File: config.mk
export PLATFORM = ihp-sg13g2
export DESIGN_NAME = mem_lane_sequencer
export DESIGN_NICKNAME = d
export VERILOG_FILES = /design/src/rtl/mem_lane_sequencer.sv
export SDC_FILE = /design/constraint.sdc
export NUM_CORES = 1
export LEC_CHECK = 0
export ABC_AREA = 1
export BUFFER_PORTS_ARGS = -buffer_cell sg13g2_buf_2
export CAP_MARGIN = 20
export CELL_PAD_IN_SITES_DETAIL_PLACEMENT = 1
export CELL_PAD_IN_SITES_GLOBAL_PLACEMENT = 1
export CORE_ASPECT_RATIO = 0.9
export CORE_MARGIN = 24
export CORE_UTILIZATION = 35
export DETAILED_ROUTE_END_ITERATION = 8
export PLACE_DENSITY = 0.88
export SLEW_MARGIN = 20
export SYNTH_ARGS = -nofsm -noshare
export SYNTH_HDL_FRONTEND = slang
export SYNTH_SLANG_ARGS = --single-unit
File: constraint.sdc
create_clock -name clk -period 1.9 [get_ports clk]
set_clock_uncertainty 0.1 [all_clocks]
set_input_delay 0.095 -clock clk [delete_from_list [all_inputs] [get_ports clk]]
set_output_delay 0.095 -clock clk [all_outputs]
set_load 0.01 [all_outputs]
File: src/rtl/mem_lane_sequencer.sv
// mem_lane_sequencer: host command sequencer that drives the accelerator's
// memory-lane control word, lane data and start/eoc pulses; returns reads.
module mem_lane_sequencer #(
  parameter int memDataLen       = 16,
  parameter int numMemLanes      = 16,
  parameter int logMemNamespaces = 2,
  parameter int logNumPeMemLanes = 2,
  parameter int rdLatency        = 8,
  parameter int cntLen           = 16,
  localparam int memCtrlIn =
    logMemNamespaces + (logNumPeMemLanes + 1) * numMemLanes,
  localparam int W = memDataLen * numMemLanes
) (
  input  logic                        clk,
  input  logic                        reset,
  input  logic                        cmd_valid,
  output logic                        cmd_ready,
  input  logic [1:0]                  cmd_op,
  input  logic [logMemNamespaces-1:0] cmd_ns,
  input  logic [cntLen-1:0]           cmd_beats,
  input  logic [W-1:0]                wr_data,
  input  logic                        wr_valid,
  output logic                        wr_ready,
  output logic [W-1:0]                rd_data,
  output logic                        rd_valid,
  output logic                        busy,
  output logic                        done,
  output logic                        start,
  output logic                        eoc,
  output logic [memCtrlIn-1:0]        mem_ctrl_in,
  output logic                        mem_rd_wrt,
  output logic [W-1:0]                mem_data_input,
  input  logic [W-1:0]                mem_data_output,
  input  logic                        eol
);

  localparam int PW = logNumPeMemLanes;
  localparam int FW = logNumPeMemLanes + 1;

  localparam logic [1:0] OP_WRITE   = 2'd0;
  localparam logic [1:0] OP_READ    = 2'd1;
  localparam logic [1:0] OP_COMPUTE = 2'd2;

  typedef enum logic [2:0] {
    S_IDLE,
    S_WRITE,
    S_READ,
    S_DRAIN,
    S_COMPUTE,
    S_DONE
  } state_e;

  state_e                      state_q, state_d;
  logic [logMemNamespaces-1:0] ns_q, ns_d;
  logic [cntLen-1:0]           remaining_q, remaining_d;
  logic [cntLen-1:0]           inflight_q, inflight_d;
  logic [PW-1:0]               pe_sel_q, pe_sel_d;
  logic [rdLatency-1:0]        flag_sr_q, flag_sr_d;

  logic                        cmd_ready_q, cmd_ready_d;
  logic                        wr_ready_q, wr_ready_d;
  logic [W-1:0]                rd_data_q, rd_data_d;
  logic                        rd_valid_q, rd_valid_d;
  logic                        busy_q, busy_d;
  logic                        done_q, done_d;
  logic                        start_q, start_d;
  logic                        eoc_q, eoc_d;
  logic [memCtrlIn-1:0]        ctrl_q, ctrl_d;
  logic                        rd_wrt_q, rd_wrt_d;
  logic [W-1:0]                din_q, din_d;

  logic [memCtrlIn-1:0]        lane_ctrl;
  logic                        issue;
  logic                        emerge;

  // Active lane word: every lane valid, all lanes share the current PE select.
  always_comb begin
    lane_ctrl = '0;
    lane_ctrl[logMemNamespaces-1:0] = ns_q;
    for (int i = 0; i < numMemLanes; i++) begin
      lane_ctrl[logMemNamespaces + FW*i +: FW] = {pe_sel_q, 1'b1};
    end
  end

  always_comb begin
    state_d     = state_q;
    ns_d        = ns_q;
    remaining_d = remaining_q;
    pe_sel_d    = pe_sel_q;
    ctrl_d      = '0;
    rd_wrt_d    = 1'b0;
    din_d       = '0;
    start_d     = 1'b0;
    eoc_d       = 1'b0;
    rd_valid_d  = 1'b0;
    rd_data_d   = rd_data_q;
    issue       = 1'b0;

    // Flag enters the pipe while the read is on the lane bus.
    emerge       = flag_sr_q[rdLatency-1];
    flag_sr_d    = flag_sr_q << 1;
    flag_sr_d[0] = rd_wrt_q;

    if (emerge) begin
      rd_valid_d = 1'b1;
      rd_data_d  = mem_data_output;
    end

    unique case (state_q)
      S_IDLE: begin
        if (cmd_valid && cmd_ready_q) begin
          ns_d        = cmd_ns;
          remaining_d = cmd_beats;
          pe_sel_d    = '0;
          unique case (cmd_op)
            OP_WRITE:
              state_d = (cmd_beats == '0) ? S_DONE : S_WRITE;
            OP_READ:
              state_d = (cmd_beats == '0) ? S_DONE : S_READ;
            OP_COMPUTE: begin
              state_d = S_COMPUTE;
              start_d = 1'b1;
            end
            default: begin
              state_d = S_DONE;
              eoc_d   = 1'b1;
            end
          endcase
        end
      end
      S_WRITE: begin
        if (remaining_q == '0) begin
          state_d = S_DONE;
        end else if (wr_valid && wr_ready_q) begin
          ctrl_d      = lane_ctrl;
          din_d       = wr_data;
          pe_sel_d    = pe_sel_q + PW'(1);
          remaining_d = remaining_q - cntLen'(1);
        end
      end
      S_READ: begin
        issue       = 1'b1;
        ctrl_d      = lane_ctrl;
        rd_wrt_d    = 1'b1;
        pe_sel_d    = pe_sel_q + PW'(1);
        remaining_d = remaining_q - cntLen'(1);
        if (remaining_q == cntLen'(1)) state_d = S_DRAIN;
      end
      S_DRAIN: begin
        if (inflight_q == '0) state_d = S_DONE;
      end
      S_COMPUTE: begin
        if (!start_q && eol) state_d = S_DONE;
      end
      S_DONE:  state_d = S_IDLE;
      default: state_d = S_IDLE;
    endcase

    inflight_d  = inflight_q + cntLen'(issue) - cntLen'(emerge);
    cmd_ready_d = (state_d == S_IDLE);
    busy_d      = (state_d != S_IDLE);
    done_d      = (state_d == S_DONE);
    wr_ready_d  = (state_d == S_WRITE) && (remaining_d != '0);
  end

  always_ff @(posedge clk) begin
    if (reset) begin
      state_q     <= S_IDLE;
      ns_q        <= '0;
      remaining_q <= '0;
      inflight_q  <= '0;
      pe_sel_q    <= '0;
      flag_sr_q   <= '0;
      cmd_ready_q <= 1'b0;
      wr_ready_q  <= 1'b0;
      rd_data_q   <= '0;
      rd_valid_q  <= 1'b0;
      busy_q      <= 1'b0;
      done_q      <= 1'b0;
      start_q     <= 1'b0;
      eoc_q       <= 1'b0;
      ctrl_q      <= '0;
      rd_wrt_q    <= 1'b0;
      din_q       <= '0;
    end else begin
      state_q     <= state_d;
      ns_q        <= ns_d;
      remaining_q <= remaining_d;
      inflight_q  <= inflight_d;
      pe_sel_q    <= pe_sel_d;
      flag_sr_q   <= flag_sr_d;
      cmd_ready_q <= cmd_ready_d;
      wr_ready_q  <= wr_ready_d;
      rd_data_q   <= rd_data_d;
      rd_valid_q  <= rd_valid_d;
      busy_q      <= busy_d;
      done_q      <= done_d;
      start_q     <= start_d;
      eoc_q       <= eoc_d;
      ctrl_q      <= ctrl_d;
      rd_wrt_q    <= rd_wrt_d;
      din_q       <= din_d;
    end
  end

  assign cmd_ready      = cmd_ready_q;
  assign wr_ready       = wr_ready_q;
  assign rd_data        = rd_data_q;
  assign rd_valid       = rd_valid_q;
  assign busy           = busy_q;
  assign done           = done_q;
  assign start          = start_q;
  assign eoc            = eoc_q;
  assign mem_ctrl_in    = ctrl_q;
  assign mem_rd_wrt     = rd_wrt_q;
  assign mem_data_input = din_q;

endmodule

==> results_dict.tcl, run 1 <==
set metrics [dict create \
    cts-htree-levels 4 \
    yosysUniqueCellTypes 28 \
    chipWidth_um 409 \
    cap_violations 0 \
    max_stage_delay_ns 0.27 \
    syn_to_final_growth_pct 69.4 \
    finish.utilization_pct 60.0 \
    numCtsBuffers 89 \
    drv_slew 0 \
    dpl_worst_slack_ns -0.0516 \
    vias 28111 \
    avgSynthCellArea_um2 18.9 \
    crit_fanout 3 \
    rr_startpoint "remaining_q[7]" \
    num_tap_cells 0 \
    wl_per_cell_um 48.3 \
    max_freq_mhz 454 \
    clk_latency_ns 0.37 \
    post-route-min-period_ns 2.20 \
    violations "fanout limit, setup timing" \
    critical-path-top-delay-family "simple AND/OR/NAND/NOR gates" \
    mostFrequentLayoutCell "buf_2" \
    hold_class "primary input to flop" \
    cts_sinks 572 \
    fillers 7494 \
    synthCells 2174 \
    synthFlopType "dfrbpq_1" \
    arrival_ns 2.31 \
    status "finished, violations left" \
    fin_ws_ns -0.302 \
    drt_iter0_markers 2878 \
    place.gp.congestion 0.665 \
    finalHoldViolCount 0 \
    min_from "wr_data[180]" \
    cts_tree "done" \
    synth_area_um2 41100 \
    worstPathCellList "nor2_1 > nand3_1 > buf_1 > buf_1 > buf_1 > buf_1 > buf_1 > buf_1 > buf_1 > buf_1 > nor4_1 > nor3_1 > o21ai_1 > and2_1 > nand2_1 > a21oi_2" \
    ant_nets 0 \
    dieArea_um2 153000 \
    drv_fanout 1 \
    layout_common_cells "buf_2, tiehi, dfrbpq_1, dlygate4sd3_1, inv_1" \
    critPathKind "flop to flop" \
    rsz0062_at_grt "yes" \
    path_common_cell "buf_1" \
    die_h_um 373 \
    cts_root_buf "buf_16" \
    grt_pass1_vias 26537 \
    clock_path_buffers 3 \
    grt_overflow 0 \
    track_usage_pct 17.3 \
    worst_pin_slew_ns 0.308 \
    ff_latch_area_um2 28000 \
    fin_crit_sh_pct 116 \
    ios 1107 \
    coreArea_um2 116000 \
    num_rows 85 \
    cts.reportedPaths.clkPinSlew_ns 0.03 \
    critPathCaptureType "flop" \
    critPathRequiredTime_ns 2.01 \
    yosysWarnings 1 \
    dpl.hpwl_um 123000 \
    start_kind "flop" \
    ys_ff_latch 572 \
    cp-startpoint "remaining_q[7]" \
    irDropWorstVdd_mv 7.73 \
    ys_seq_area_share_pct 68.2 \
    num-nets-final 5106 \
    io_buffer_count 1106 \
    layout-drive-gt1-share_pct 29.4 \
    first_pass_iters 5 \
    via_per_inst 6.14 \
    worst_path_max_delay_cell "nand3_1" \
    leakagePower_uw 2.97 \
    drc 0 \
    finalWirelength_um 221000 \
    power_uw 32900 \
    final_cells 4579 \
    cp_num_buf_inv 8 \
    powerDensity_nw_per_um2 473 \
    setup_viol 127 \
    start_util_pct 35.4 \
    multiInputGateArea_um2 10100 \
    grt_max_degree 17 \
    antenna_found_initial 6 \
    maxSlewHeadroom_pct 87.7 \
    grt_pass1_wl_um 278000 \
    dp_cells 3903 \
]
## cells by family after synthesis
family | Yosys count | share of synthesized area (%)
flops | 572 | 68.2
xor+xnor | 16 | 0.565
buf+inv | 500 | 7.65
simple gates | 491 | 10.4
compound gates | 594 | 13.1
other cells | 1 | 0.0177
## cells in the mapped netlist (2+ instances only)
master	count	area share [%]
dfrbpq_1	572	68
inv_1	323	4.3
o21ai_1	301	6.6
a21oi_1	288	6.4
nor2b_1	270	6.0
buf_1	141	2.5
nand2_1	88	1.6
nor2_1	51	0.90
buf_2	28	0.62
nand3_1	20	0.44
nor2_2	19	0.50
nand2_2	12	0.32
xor2_1	12	0.42
nor3_1	11	0.24
nor4_1	9	0.24
a22oi_1	4	0.11
inv_2	4	0.071
nand4_1	4	0.11
xnor2_1	4	0.14
nand2b_1	3	0.066
and2_1	2	0.044
buf_8	2	0.11
## final timing paths
check,endpoint,slack (ns),cells after the start
max reg2reg,wr_ready,-0.30,16
min,mem_data_input[180],0.15,3
max,wr_ready,-0.30,16
min reg2reg,flag_sr_q[2],0.16,1
## tightest hold or removal path: cells and delay by family
family	cells	cell delay, ns
simple gates	1	0.06
buf+inv	2	0.44
## report_power, final
group	switching (µW)	total [µW]	internal (µW)
clock network	4370	11800	7430
logic	2410	4290	1880
registers	161	16900	16700
total	6940	32900	26000
## metal layers
metal | global-route usage, % | part of all wire (%) | routed length [µm]
Metal3 | 22.6 | 37 | 82400
Metal2 | 45.8 | 52 | 114000
Metal5 | 0.114 | 0.26 | 580
Metal4 | 3.26 | 11 | 24400
## registers in the layout (all words and copies together) (netlist names)
| register | count |
|---|---|
| state_q | 3 |
| mem_data_input | 256 |
| rd_valid | 1 |
| mem_rd_wrt | 1 |
| start | 1 |
| ns_q | 2 |
| done | 1 |
| pe_sel_q | 2 |
| eoc | 1 |
| wr_ready | 1 |
| remaining_q | 16 |
| cmd_ready | 1 |
| inflight_q | 16 |
| rd_data | 256 |
| flag_sr_q | 8 |
| busy | 1 |
| mem_ctrl_in | 5 |
## cell type report
type	count	share of cell area [%]
clock buffers	97	6.32
diodes	3	0.0235
tie cells	572	5.96
flip-flops and latches	572	40.3
clock inverters	1	0.0156
multi-input cells	1101	14.5
repair buffers	1905	30.3
inverters	328	2.60
## stage by stage
step	hold WS, ns	cell area [µm²]	setup TNS, ns
2_1_floorplan	0.0851	45200	0
3_5_place_dp	0.149	55800	-0.368
6_report	0.146	69600	-9.43
3_3_place_gp	0.148	55800	0
4_1_cts	0.0688	68900	0
5_1_grt	-0.126	69600	-32.21
## what timing repair did
action | in CTS | in global routing
setup endpoints to repair | 17 | 276
setup buffers | 0 | 42
resized for setup | 1 | 94
hold buffers | 533 | 0
hold endpoints to repair | 537 | 0
pin swaps | 0 | 23
Note: power is estimated with default switching activity, not from simulation.
==> run 2: changes to the inputs <==
==> constraint.sdc (replaced) <==
create_clock -name clk -period 1.9 [get_ports clk]
set_clock_uncertainty 0.1 [all_clocks]
set_input_delay 0.285 -clock clk [delete_from_list [all_inputs] [get_ports clk]]
set_output_delay 0.285 -clock clk [all_outputs]
set_load 0.01 [all_outputs]
==> run 2 against run 1 <==
Global-route usage grew 0.19 points; largest cell class unchanged; clock-buffer cell count stayed put; via count about the same; flip-flop and latch count is the same; non-clock buffer count fell by 47; hold slack got worse by 0.085 ns; design area is 0.91% lower; cell count down 1.0%; clock power is essentially flat; die area unchanged; the flow still finishes with violations (fanout limit, setup timing); critical path depth rose by 2.
==> results_dict.tcl, run 2 (synthesis gave the netlist of run 1 again) <==
set metrics [dict create \
    critPathKind "flop to flop" \
    chipWidth_um 409 \
    finalHoldViolCount 0 \
    dieArea_um2 153000 \
    start_kind "flop" \
    drv_slew 0 \
    dpl.hpwl_um 124000 \
    irDropWorstVdd_mv 8.96 \
    mostFrequentLayoutCell "buf_2" \
    drt_iter0_markers 3273 \
    antenna_found_initial 8 \
    fillers 7447 \
    holdWs_ns 0.0609 \
    cts_tree "done" \
    clk_latency_ns 0.34 \
    ios 1107 \
    cts.reportedPaths.clkPinSlew_ns 0.03 \
    cts_root_buf "buf_16" \
    max_freq_mhz 494 \
    drv_fanout 1 \
    numCtsBuffers 89 \
    grt_pass1_wl_um 281000 \
    fin_ws_ns -0.124 \
    layout_common_cells "buf_2, tiehi, dfrbpq_1, dlygate4sd3_1, inv_1" \
    ff_latch_area_um2 28000 \
    powerDensity_nw_per_um2 475 \
    status "finished, violations left" \
    critPathRequiredTime_ns 2.02 \
    leakagePower_uw 3.02 \
    final_cells 4533 \
    io_buffer_count 1106 \
    coreArea_um2 116000 \
    wl_metal2_um 114000 \
    track_usage_pct 17.4 \
    violations "fanout limit, setup timing" \
    vias 28130 \
    critPathCaptureType "flop" \
    post-route-min-period_ns 2.02 \
    metal3WireLength_um 80900 \
    hold_class "primary input to flop" \
    num-nets-final 5059 \
    fin_crit_sh_pct 107 \
    wl_per_cell_um 48.6 \
    drc 0 \
    finish.utilization_pct 59.5 \
    metal4_length_um 24700 \
    start_util_pct 35.4 \
    grt_max_degree 17 \
    dp_cells 3902 \
    via_per_inst 6.21 \
    cap_violations 0 \
    place.gp.congestion 0.671 \
    num_rows 85 \
    finalWirelength_um 220000 \
    num_tap_cells 0 \
    cts_sinks 572 \
    crit_fanout 3 \
    setup_viol 2 \
    die_h_um 373 \
    syn_to_final_growth_pct 67.8 \
    clock_path_buffers 3 \
    cts-htree-levels 4 \
    first_pass_iters 5 \
    rsz0062_at_grt "yes" \
    layout-drive-gt1-share_pct 29.7 \
    grt_pass1_vias 26573 \
    multiInputGateArea_um2 10000 \
    ant_nets 0 \
    grt_overflow 0 \
    worst_pin_slew_ns 0.340 \
    maxSlewHeadroom_pct 86.4 \
    arrival_ns 2.14 \
]
## run 2: cell types whose count changed in the layout (fill, tap and decap cells not counted), sizes merged
cell,delta
dlygate4sd3,-31
antennanp,+1
buf,-16
## run 2: timing repair
action                                  in CTS  in global routing
pin swaps                                    0                 18
setup buffers                                0                 27
endpoints found under the hold margin      501                  3
endpoints found under the setup margin      10                212
resized for setup                            4                 68
hold buffers                               499                  3
## run 2: critical path, stage by stage (launching register included)
cell and delay [ns]:
dfrbpq_2 0.19, nor2_2 0.09, nand2_2 0.08, inv_2 0.05
nand2_2 0.06, buf_1 0.08, buf_1 0.10, nor2_1 0.16
inv_1 0.10, nor2_1 0.12, inv_1 0.08, o21ai_1 0.10
a21oi_1 0.12, nor2_2 0.11, nand2_2 0.09, nor2_2 0.07
nand2_2 0.07, nor2_2 0.07, a21oi_2 0.06
## run 2: metal layers
layer	part of all wire, %	GRT usage [%]	up-vias
Metal4	11	2.89	77
Metal3	37	22.9	2114
Metal2	52	46.7	14471
Metal1	-	-	11468
Metal5	0.31	0.0223	-
## run 2: where the power goes
group / switching [µW] / internal, µW / total [µW]
logic: 2320 / 1790 / 4120
registers: 154 / 16700 / 16800
clock network: 4370 / 7430 / 11800
## run 2: path summary, 6_finish.rpt
kind / from / slack [ns] / endpoint / depth (start not counted)
max reg2reg: remaining_q[0] / -0.12 / wr_ready / 18
min reg2reg: flag_sr_q[4] / 0.16 / flag_sr_q[5] / 1
min: mem_data_output[167] / 0.06 / rd_data[167] / 3
max: remaining_q[0] / -0.12 / wr_ready / 18
## run 2: metrics by stage
stage	total power, µW	cell area (µm²)	setup slack, ns	TNS [ns]
5_1_grt	33400	69000	-0.220	-0.596
3_3_place_gp	19600	55900	0.142	0
6_report	32800	69000	-0.124	-0.142
4_1_cts	31600	68400	0.0197	0
2_1_floorplan	18600	45200	0.195	0
3_5_place_dp	19700	55900	0.0331	0
## run 2: area by class of cell
cell class / count / area share (%)
diodes: 4 / 0.0316
clock buffers: 97 / 6.38
clock inverters: 1 / 0.0158
inverters: 328 / 2.62
multi-input cells: 1101 / 14.6
flip-flops and latches: 572 / 40.6
tie cells: 572 / 6.02
repair buffers: 1858 / 29.7
==> run 3: changes to the inputs <==
Settings changed: SETUP_SLACK_MARGIN from default to 0.02.
==> run 3 against run 2 <==
The run still ends with fanout limit, setup timing unresolved; register-to-register slack barely moved; core utilization grew 0.91 points; clock-buffer cell count unchanged; critical path type unchanged.
==> results_dict.tcl, run 3 (synthesis gave the netlist of run 1 again) <==
set metrics [dict create \
    cts_sinks 572 \
    coreArea_um2 116000 \
    max_freq_mhz 491 \
    vias 28734 \
    chipWidth_um 409 \
    fin_ws_ns -0.136 \
    critPathCaptureType "flop" \
    track_usage_pct 17.5 \
    p_clk_share_pct 36.0 \
    cp_num_buf_inv 4 \
    critical-path-top-delay-family "simple AND/OR/NAND/NOR gates" \
    dpl.hpwl_um 124000 \
    ios 1107 \
    status "finished, violations left" \
    power_uw 33000 \
    finalHoldViolCount 0 \
    cts.reportedPaths.clkPinSlew_ns 0.03 \
    worst_pin_slew_ns 0.327 \
    via_per_inst 6.32 \
    num-nets-final 5068 \
    fillers 7426 \
    clk_latency_ns 0.34 \
    path_depth 19 \
    cts_tree "done" \
    crit_fanout 5 \
    drv_fanout 1 \
    num_tap_cells 0 \
    place.gp.congestion 0.671 \
    cap_violations 0 \
    cts-htree-levels 4 \
    final_cells 4545 \
    cell_internal_pwr_uw 26000 \
    start_kind "flop" \
    finalWirelength_um 231000 \
    leakagePower_uw 2.97 \
    ff_latch_area_um2 28000 \
    share_seq_of_total_power_pct 51.1 \
    numCtsBuffers 89 \
    first_pass_iters 5 \
    pwr-share-comb_pct 12.9 \
    powerDensity_nw_per_um2 471 \
    syn_to_final_growth_pct 70.4 \
    dieArea_um2 153000 \
    multiInputGateArea_um2 10200 \
    mostFrequentLayoutCell "buf_2" \
    clock_path_buffers 3 \
    grt_overflow 0 \
    worstPathCellList "nor2_2 > nand2_2 > inv_2 > nand2_2 > nor2_2 > nand4_1 > buf_2 > buf_1 > o21ai_1 > nand2_2 > buf_4 > nand2_1 > o21ai_1 > nor2_2 > nand2_2 > nor2_2 > nand2_2 > nor2_2 > a21oi_1" \
    grt_pass1_wl_um 280000 \
    rsz0062_at_grt "yes" \
    layout-drive-gt1-share_pct 31.3 \
    fin_crit_sh_pct 107 \
    violations "fanout limit, setup timing" \
    irDropWorstVdd_mv 17.0 \
    io_buffer_count 1106 \
    wl_per_cell_um 50.9 \
    drt_iter0_markers 3385 \
    hold_class "primary input to flop" \
    maxSlewHeadroom_pct 87.0 \
    critPathRequiredTime_ns 2.02 \
    switching_share_pct 21.3 \
    cts_root_buf "buf_16" \
    holdWs_ns 0.0558 \
    drc 0 \
    layout_common_cells "buf_2, tiehi, dfrbpq_1, dlygate4sd3_1, inv_1" \
    ant_nets 0 \
    setup_viol 2 \
    critPathKind "flop to flop" \
    arrival_ns 2.16 \
    whs_path_depth 3 \
    num_rows 85 \
    grt_max_degree 17 \
    max_stage_delay_ns 0.19 \
    rr_worst_depth 19 \
    antenna_found_initial 11 \
    switchingPower_uw 7020 \
    drv_slew 0 \
    start_util_pct 35.4 \
    worst_path_max_delay_cell "dfrbpq_2" \
    die_h_um 373 \
    post-route-min-period_ns 2.04 \
    grt_pass1_vias 26537 \
    dp_cells 3902 \
]
[run 3: cell types whose count changed in the layout (fill, tap and decap cells not counted), moves of 2 or more]
cell,delta
nand2_2,+5
buf_8,+15
a21oi_2,-4
nor2b_2,+52
buf_16,+14
nor2b_1,-52
a21oi_1,+4
buf_2,-7
buf_4,+2
nand2_1,-5
buf_1,-16
antennanp,+3
[run 3: cell type report]
cell class | count | share of cell area, %
multi-input combinational | 1101 | 14.6
clock buffer | 97 | 6.28
antenna | 7 | 0.0544
inverter | 328 | 2.58
clock inverter | 1 | 0.0155
timing repair buffer | 1867 | 30.5
tie | 572 | 5.93
sequential | 572 | 40.0
[run 3: timing repair]
item	in CTS	in global routing
endpoints found under the hold margin	501	4
hold buffers	499	4
resized for setup	5	204
endpoints found under the setup margin	11	260
setup buffers	1	34
pin swaps	0	16
cloned	0	0
[run 3: power by group through the flow]
stage	Clock, µW	Sequential (µW)	Combinational (µW)
2_1_floorplan	0	16900	1720
3_3_place_gp	0	16900	2620
3_5_place_dp	0	17000	2720
4_1_cts	11300	16800	3480
5_1_grt	12200	16900	4490
6_report	11900	16800	4250
[run 3: worst reg2reg max path, stage delays in order (launching register included)]
cell	delay, ns
dfrbpq_2	0.19
nor2_2	0.10
nand2_2	0.09
inv_2	0.05
nand2_2	0.06
nor2_2	0.09
nand4_1	0.11
buf_2	0.13
buf_1	0.08
o21ai_1	0.14
nand2_2	0.09
buf_4	0.11
nand2_1	0.07
o21ai_1	0.09
nor2_2	0.11
nand2_2	0.08
nor2_2	0.07
nand2_2	0.06
nor2_2	0.06
a21oi_1	0.06
[run 3: path summary, 6_finish.rpt]
check                                           from            to  slack, ns
worst max register to register        remaining_q[0]      wr_ready      -0.14
worst max-delay path                  remaining_q[0]      wr_ready      -0.14
worst min register to register          flag_sr_q[4]  flag_sr_q[5]       0.16
worst min-delay path            mem_data_output[167]  rd_data[167]       0.06
[run 3: metrics by stage]
step	area [µm²]	setup WS, ns	setup TNS (ns)	utilization [%]
6_report	70000	-0.136	-0.142	60.4
5_1_grt	70000	-0.257	-1.90	60.4
4_1_cts	68500	0.0265	0	59.0
3_5_place_dp	55900	0.0331	0	48.2
3_3_place_gp	55900	0.142	0	48.2
2_1_floorplan	45200	0.195	0	-
[run 3: routing by layer]
metal   vias to the layer above  track usage, %  part of all wire [%]  wire (µm)
Metal1                    11488               -                     -          -
Metal2                    14794            46.2                    51     119000
Metal3                     2375            22.9                    36      84300
Metal4                       77            3.49                    12      27800
Metal5                        -               0                  0.25        579
